`config.mk`:
```
export PLATFORM = asap7
export DESIGN_NAME = counter
export DESIGN_NICKNAME = d
export VERILOG_FILES = /design/src/rtl/counter.sv
export SDC_FILE = /design/constraint.sdc
export NUM_CORES = 1
export LEC_CHECK = 0
export BUFFER_PORTS_ARGS = -buffer_cell BUFx2_ASAP7_75t_R
export CAP_MARGIN = 0
export CELL_PAD_IN_SITES_DETAIL_PLACEMENT = 1
export CELL_PAD_IN_SITES_GLOBAL_PLACEMENT = 1
export CORE_AREA = 1 1 5.1 5.3
export CORNER = TC
export DETAILED_ROUTE_END_ITERATION = 7
export DIE_AREA = 0 0 6.1 6.3
export PLACE_DENSITY = 0.72
export SYNTH_ARGS = -nofsm -noshare
export SYNTH_HDL_FRONTEND = slang
export SYNTH_SLANG_ARGS = --single-unit
```
`constraint.sdc`:
```
# times in ps, capacitances in fF
create_clock -name clk -period 220 [get_ports clk]
set_input_delay 22 -clock clk [delete_from_list [all_inputs] [get_ports clk]]
set_output_delay 22 -clock clk [all_outputs]
set_load 2 [all_outputs]
```
`src/rtl/counter.sv`:
```
// counter: free-running modulo up-counter with registered output.
// Define COUNTER_GRAY_EN to register the Gray-coded count instead of binary.
module counter #(
  parameter int              WIDTH   = 8,
  parameter longint unsigned MAX_VAL = (64'd1 << WIDTH) - 64'd1,
  parameter longint unsigned STEP    = 1,
  parameter longint unsigned INIT    = 0
) (
  output logic [WIDTH-1:0] value,
  input  logic             clk,
  input  logic             reset
);
  if (WIDTH < 1 || WIDTH > 32) begin : g_bad_width
    $error("counter: WIDTH must be in 1..32");
  end
  if (MAX_VAL >= (64'd1 << WIDTH)) begin : g_bad_max
    $error("counter: MAX_VAL must be below 2**WIDTH");
  end
  if (STEP < 1 || STEP > MAX_VAL) begin : g_bad_step
    $error("counter: STEP must be in 1..MAX_VAL");
  end
  if (INIT > MAX_VAL) begin : g_bad_init
    $error("counter: INIT must not exceed MAX_VAL");
  end
  localparam logic [WIDTH:0]   MAX_W  = (WIDTH+1)'(MAX_VAL);
  localparam logic [WIDTH:0]   MOD_W  = (WIDTH+1)'(MAX_VAL + 64'd1);
  localparam logic [WIDTH:0]   STEP_W = (WIDTH+1)'(STEP);
  localparam logic [WIDTH-1:0] INIT_W = WIDTH'(INIT);
  logic [WIDTH-1:0] cnt_q, cnt_d;
  logic [WIDTH:0]   sum, wrap;
  // One extra bit keeps count+STEP from overflowing before the wrap compare
  always_comb begin
    sum   = {1'b0, cnt_q} + STEP_W;
    wrap  = sum > MAX_W ? sum - MOD_W : sum;
    cnt_d = wrap[WIDTH-1:0];
  end
  always_ff @(posedge clk or negedge reset)
    if (!reset) cnt_q <= INIT_W;
    else        cnt_q <= cnt_d;
`ifdef COUNTER_GRAY_EN
  // Encoded from the next count so the Gray output has no extra latency
  logic [WIDTH-1:0] gray_q;
  always_ff @(posedge clk or negedge reset)
    if (!reset) gray_q <= INIT_W ^ (INIT_W >> 1);
    else        gray_q <= cnt_d ^ (cnt_d >> 1);
  assign value = gray_q;
`else
  assign value = cnt_q;
`endif
endmodule

```
==> results.cfg, run 1 <==
[status]
status = finished, final reports clean

[timing]
period_share = 0.889
setup_viol = 0
rsz0062_at_grt = false
fmax_ghz = 5.11
finalHoldViolCount = 0
period_minus_slack_ps = 196
fin_skew_ps = 1.63
holdWs_ps = 11.8
finalMaxSlewViolations = 0
tightest_slew_ps = 40.0
final.setup.tns_ps = 0
slew_headroom = 0.875

[setup_path]
path_cells = OR5x1 > OR3x1 > XNOR2x1
rr_worst_depth = 3
critPathMaxFanout = 3
arrival_ps = 217
end_kind = flip-flop
critical_path.top_delay_family = simple AND/OR/NAND/NOR gates
startpoint_type = flip-flop
worst-endpoint-required_ps = 241
regToRegEndpoint = value[7]
rrSetupSlack_ps = 24
cp_slowest_cell = DFFASRHQNx1
cpPeakStageDelay_ps = 65
cp_num_buf_inv = 0
crit_type = reg -> reg
r2r_start = value[2]

[run]
maxCapViolCount = 0

[floorplanning]
fp.dieArea_um2 = 38.4
die_w_um = 6.10
std_cell_rows = 15
die_h_um = 6.30
initial_utilization = 0.305
io_pins = 10
core_um2 = 16.4

[detailed_routing]
routed_via_density = 3.93
avgRoutedWirePerCell_um = 0.952
via_count = 326
drt-pass1-iter-count = 2
wl_um = 79
drt_iter0_drc = 6
antenna_left = 0
drc_errors = 0

[clocking]
clk_latency_ps = 37
cts_tree = built
cts.sinks = 8
cts_buffers = 3
cts.reportedPaths.clkPinSlew_ps = 15
htree_num_levels = 1
clockRootBuffer = BUFx2
cts_setup_buffers = 0
clockBufferDepth = 2

[global_route]
track_usage = 0.0305
grt_pass1_wl_um = 140
grt_pass1_vias = 345
overflow = 0
grt_max_degree = 9

[min_path]
hold_path.class = in -> async

[logic_synthesis]
synthAdderAreaFrac = 0
synthSimpleGateAreaFrac = 0.111
syn_area_um2 = 5.00
syn_area_per_cell_um2 = 0.167
ys_seq_elements = 8
synth-xor-area-share = 0.163
ys_types = 12
synth_comb_area_leader = XOR/XNOR gates
synth_cells = 30
synth_compound_area_frac = 0.0408
yosysWarnings = 1
synth-seq-area-share = 0.606

[pwr]
leakage_uw = 0.00583
p_sw_frac = 0.272
combinationalPowerShare = 0.044
p_seq_frac = 0.484
p_sw_uw = 16.3
fin_total_pwr_uw = 59.9
ir_drop_mv = 1.37
clkPwrFrac = 0.472
powerDensity_nw_per_um2 = 8120
p_int_uw = 43.6

[layout]
largest_reg_flops = 8
final_common_cell = BUFx2
layout.nets = 57
drive_gt1_frac = 0.434
area_growth_syn_to_layout_pct = 47.5
nFillCells = 117
final_cell_mix = BUFx2, INVx1, DFFASRHQNx1, TIEHIx1, XNOR2x2
num_antenna_cells = 0

[placed_design]
port-buffer-count = 9
routabilityCongestion = 0.501
hpwl_um = 62
-- synth_stat cells, drive strengths merged --
master / n / area share
OAI21: 1 / 0.023
AND2: 2 / 0.035
OR2: 1 / 0.017
INV: 8 / 0.070
XOR2: 1 / 0.032
XNOR2: 4 / 0.13
TIEHI: 1 / 0.0087
OR5: 1 / 0.023
DFFASRHQN: 8 / 0.61
AO21: 1 / 0.017
OR3: 2 / 0.035
-- kinds of logic after synthesis --
family / after synthesis
AO/OA/AOI/OAI: 2
AND/OR/NAND/NOR: 6
XOR/XNOR: 5
flip-flops: 8
other: 1
buffers and inverters: 8
-- through the flow --
step / std cells / util / cell area (µm²) / worst slack (ps)
floorplan: 37 / - / 5.31 / 17.8
global placement: 78 / 0.428 / 7.01 / 23.7
detailed placement: 78 / 0.428 / 7.01 / 21.4
CTS: 83 / 0.450 / 7.38 / 23.9
global route: 83 / 0.450 / 7.38 / 20.4
finish: 83 / 0.450 / 7.38 / 24.5
-- layout make-up --
class	instances	area [µm²]	share of cell area
clock buffer	3	0.219	0.0296
multi-input combinational	13	1.57	0.213
timing repair buffer	13	0.977	0.132
tap	30	0.875	0.119
inverter	8	0.350	0.0474
sequential	8	3.03	0.411
tie	8	0.350	0.0474
-- power by group through the flow --
stage	Combinational, µW	Clock (µW)	Sequential, µW
after global routing	2.94	30.1	29.0
after floorplan	0.964	0	29.7
after global placement	2.03	0	29.7
final	2.65	28.3	29.0
after detailed placement	2.04	0	29.6
after CTS	2.62	28.4	29.0
-- what timing repair did --
item	in CTS	in global routing
gates resized for setup	0	0
endpoints found under the hold margin	8	0
hold buffers	2	0
-- worst max-delay path by stage --
stage	start	to	slack, ps	depth (start not counted)
4_1_cts	value[1]	value[4]	24	4
3_3_place_gp	value[2]	value[7]	24	3
6_report	value[2]	value[7]	24	3
2_1_floorplan	value[1]	value[7]	18	3
5_1_grt	value[1]	value[4]	20	4
3_5_place_dp	value[2]	value[7]	21	3
-- per-layer routing --
layer	global-route usage	vias to the layer above	wire length [µm]
M7	0	-	0
M6	0	0	0
M5	0.0141	0	1
M4	0.0287	5	10
M3	0.0496	18	36
M2	0.0613	178	31
M1	-	125	-
-- worst reg2reg max path, stage by stage, from the launching register on --
cell         delay, ps
DFFASRHQNx1         65
OR5x1               60
OR3x1               39
XNOR2x1             14
No activity file was read; power rests on OpenSTA's default activity.
==> inputs of run 2 (changes only) <==
Settings changed: CELL_PAD_IN_SITES_DETAIL_PLACEMENT 1 to 0, CELL_PAD_IN_SITES_GLOBAL_PLACEMENT 1 to 2, PLACE_DENSITY 0.72 to 0.81.
==> run 2 against run 1 <==
Sequential share of layout area did not move. Final area is the same. Worst setup slack about the same. Die area did not move. Clock power shrank 2%. Combinational power is essentially flat. Sequential power is essentially flat. Count of clock-buffer cells in the layout did not move. Critical path depth increased by 1. Register-to-register slack barely moved.
==> results.cfg, run 2 (synthesis gave the netlist of run 1 again) <==
[detailed_routing]
routed_via_density = 3.88
wl_um = 80
via_count = 322
drt-pass1-iter-count = 1
avgRoutedWirePerCell_um = 0.964
drc_errors = 0
antenna_left = 0
drt_iter0_drc = 0

[timing]
rsz0062_at_grt = false
fmax_ghz = 5.11
fin_ws_ps = 24.5
finalHoldViolCount = 0
fin_skew_ps = 1.95
setup_viol = 0
holdWs_ps = 12.0
finalMaxSlewViolations = 0
slew_headroom = 0.872
period_minus_slack_ps = 196
final.setup.tns_ps = 0
tightest_slew_ps = 41.1
period_share = 0.889

[layout]
layout.nets = 57
area_growth_syn_to_layout_pct = 47.5
num_antenna_cells = 0
largest_reg_flops = 8
nFillCells = 93
final_common_cell = BUFx2
final_cell_mix = BUFx2, INVx1, DFFASRHQNx1, TIEHIx1, XNOR2x2
final_core_util = 0.450
drive_gt1_frac = 0.434

[setup_path]
crit_type = reg -> reg
worst-endpoint-required_ps = 240
end_kind = flip-flop
critPathMaxFanout = 3
startpoint_type = flip-flop
arrival_ps = 215
rrSetupSlack_ps = 24

[clocking]
clk_latency_ps = 37
htree_num_levels = 1
cts_setup_buffers = 0
cts.reportedPaths.clkPinSlew_ps = 15
cts_buffers = 3
cts_tree = built
cts.sinks = 8
clockBufferDepth = 2
clockRootBuffer = BUFx2

[floorplanning]
std_cell_rows = 15
initial_utilization = 0.305
io_pins = 10
fp.dieArea_um2 = 38.4
die_w_um = 6.10
die_h_um = 6.30
core_um2 = 16.4

[global_route]
overflow = 0
grt_max_degree = 9
track_usage = 0.0285
grt_pass1_wl_um = 132
grt_pass1_vias = 312

[run]
maxCapViolCount = 0

[status]
status = finished, final reports clean

[pwr]
leakage_uw = 0.00583
powerDensity_nw_per_um2 = 8060
fin_total_pwr_uw = 59.4
ir_drop_mv = 1.24

[min_path]
hold_path.class = in -> async

[placed_design]
hpwl_um = 64.1
port-buffer-count = 9
dp_slack_ps = 20.4
routabilityCongestion = 0.499
-- run 2: what timing repair did --
item | 4_1_cts | 5_1_grt
resized for setup | 0 | 0
endpoints found under the hold margin | 8 | 0
endpoints found under the setup margin | 0 | 0
hold buffers | 2 | 0
-- run 2: worst max-delay path, cell delays in order (launching register included) --
cell and delay [ps]:
DFFASRHQNx1 61, BUFx3 26, OR3x1 36, OR2x2 27, XNOR2x2 28
-- run 2: cell type report --
class | instances | area [µm²] | area share
clock buffers | 3 | 0.219 | 0.0296
inverters | 8 | 0.350 | 0.0474
repair buffers | 13 | 0.977 | 0.132
well taps | 30 | 0.875 | 0.119
tie cells | 8 | 0.350 | 0.0474
flip-flops and latches | 8 | 3.03 | 0.411
multi-input cells | 13 | 1.57 | 0.213
-- run 2: power breakdown --
| group | switching [µW] | leakage [µW] | internal [µW] |
|---|---|---|---|
| clock | 13.9 | 0.000205 | 13.9 |
| sequential | 0 | 0.00135 | 29.0 |
| combinational | 1.94 | 0.00428 | 0.699 |
-- run 2: path summary, 6_finish.rpt --
kind                       cells after the start     start  endpoint
min in group clk                               2  value[7]  value[7]
min reg2reg                                    2  value[7]  value[7]
max reg2reg                                    4  value[1]  value[4]
max in group asynchronous                      3     reset  value[3]
max                                            4  value[1]  value[4]
min                                            3     reset  value[7]
-- run 2: routing by layer --
layer | GRT usage | vias to the layer above | wire length [µm] | part of all wire
M7 | 0 | - | 0 | 0
M6 | 0 | 0 | 0 | 0
M5 | 0.0152 | 0 | 3 | 0.038
M4 | 0.0229 | 5 | 10 | 0.13
M3 | 0.0472 | 19 | 34 | 0.43
M2 | 0.0582 | 173 | 32 | 0.40
M1 | - | 125 | - | -
-- run 2: metrics by stage --
stage,std cells,instance area (µm²)
2_1_floorplan,37,5.31
3_3_place_gp,78,7.01
3_5_place_dp,78,7.01
4_1_cts,83,7.38
5_1_grt,83,7.38
6_report,83,7.38
==> inputs of run 3 (changes only) <==
--- a/config.mk
+++ b/config.mk
@@ -15,3 +15,3 @@
 export DIE_AREA = 0 0 6.1 6.3
-export PLACE_DENSITY = 0.81
+export PLACE_DENSITY_LB_ADDON = 0.1
 export SYNTH_ARGS = -nofsm -noshare
--- a/constraint.sdc
+++ b/constraint.sdc
@@ -4,2 +4,2 @@
 set_output_delay 22 -clock clk [all_outputs]
-set_load 2 [all_outputs]
+set_load 1 [all_outputs]
==> run 3 against run 2 <==
First-iteration DRC count unchanged. Clock skew shrank 0.14 ps. Hold slack got worse by 0.58 ps.
==> results.cfg, run 3 (synthesis gave the netlist of run 1 again) <==
[layout]
drive_gt1_frac = 0.434
final_common_cell = BUFx2
layout.nets = 57
final_cell_mix = BUFx2, INVx1, DFFASRHQNx1, TIEHIx1, XNOR2x2
num_antenna_cells = 0
nFillCells = 101
multi_input_area_um2 = 1.57
largest_reg_flops = 8
seq_area_um2 = 3.03
area_growth_syn_to_layout_pct = 47.5
final_cells = 83

[clocking]
clockRootBuffer = BUFx2
clk_latency_ps = 37
cts.sinks = 8
cts_tree = built
cts.reportedPaths.clkPinSlew_ps = 15
clockBufferDepth = 2
cts_hold_buf = 2
cts_setup_buffers = 0
htree_num_levels = 1
cts_buffers = 3
cts.repair.resized = 0

[global_route]
track_usage = 0.0324
grt_pass1_vias = 350
grt_max_degree = 9
overflow = 0
grt_pass1_wl_um = 144

[placed_design]
hpwl_um = 63.1
routabilityCongestion = 0.491
placed_cells = 78
port-buffer-count = 9

[detailed_routing]
antenna_left = 0
m2_length_um = 30
via_count = 324
wl_m3_um = 38
drc_errors = 0
dr_wl_m4_um = 10
drt-pass1-iter-count = 1
drt_iter0_drc = 0
routed_via_density = 3.90
wl_um = 82
avgRoutedWirePerCell_um = 0.988

[floorplanning]
core_um2 = 16.4
initial_utilization = 0.305
die_w_um = 6.10
fp.dieArea_um2 = 38.4
io_pins = 10
std_cell_rows = 15
die_h_um = 6.30

[timing]
period_share = 0.895
finalMaxSlewViolations = 0
rsz0062_at_grt = false
setup_viol = 0
fmax_ghz = 5.08
period_minus_slack_ps = 197
fin_skew_ps = 1.82
slew_headroom = 0.877
holdWs_ps = 11.4
tightest_slew_ps = 39.3
final.setup.tns_ps = 0
finalHoldViolCount = 0

[pwr]
fin_total_pwr_uw = 59.8
ir_drop_mv = 1.64
powerDensity_nw_per_um2 = 8100
leakage_uw = 0.00583

[min_path]
hold_path.class = in -> async

[setup_path]
end_kind = flip-flop
worst-endpoint-required_ps = 240
cpPeakStageDelay_ps = 63
crit_type = reg -> reg
rrSetupSlack_ps = 23
arrival_ps = 217
path_cells = BUFx3 > OR3x1 > OR2x2 > XNOR2x2
critPathMaxFanout = 3
startpoint_type = flip-flop
cp_slowest_cell = DFFASRHQNx1

[run]
maxCapViolCount = 0

[status]
status = finished, final reports clean
-- run 3: final cells by class --
type	instances	share of cell area
clock buffer	3	0.0296
timing repair buffer	13	0.132
tie	8	0.0474
inverter	8	0.0474
sequential	8	0.411
multi-input combinational	13	0.213
tap	30	0.119
-- run 3: through the flow --
step	setup slack [ps]	utilization	instance area (µm²)
final	23.1	0.450	7.38
after global routing	19.5	0.450	7.38
after CTS	22.6	0.450	7.38
after detailed placement	21.0	0.428	7.01
after global placement	24.4	0.428	7.01
after floorplan	19.3	-	5.31
-- run 3: worst paths after layout --
path	from	endpoint	depth (start not counted)
worst max-delay path	value[1]	value[4]	4
worst min-delay path	reset	value[7]	3
worst max register to register	value[1]	value[4]	4
worst min register to register	value[7]	value[7]	2
max in group asynchronous	reset	value[3]	3
min in group clk	value[7]	value[7]	2
-- run 3: metal layers --
layer	global-route usage	part of all wire	vias up
M1	-	-	126
M2	0.0541	0.37	174
M3	0.0570	0.46	16
M4	0.0275	0.12	8
M5	0.0239	0.037	0
M6	0	0	0
M7	0	0	-
-- run 3: where the power goes --
group / switching [µW] / internal, µW / total (µW)
clock: 14.2 / 13.9 / 28.2
combinational: 1.94 / 0.699 / 2.64
sequential: 0 / 29.0 / 29.0
-- run 3: worst max-delay path, delay by kind of cell (launching register included) --
family	cells	cell delay (ps)
AND/OR/NAND/NOR	2	62
buffers and inverters	1	26
XOR/XNOR	1	28
flip-flops	1	63
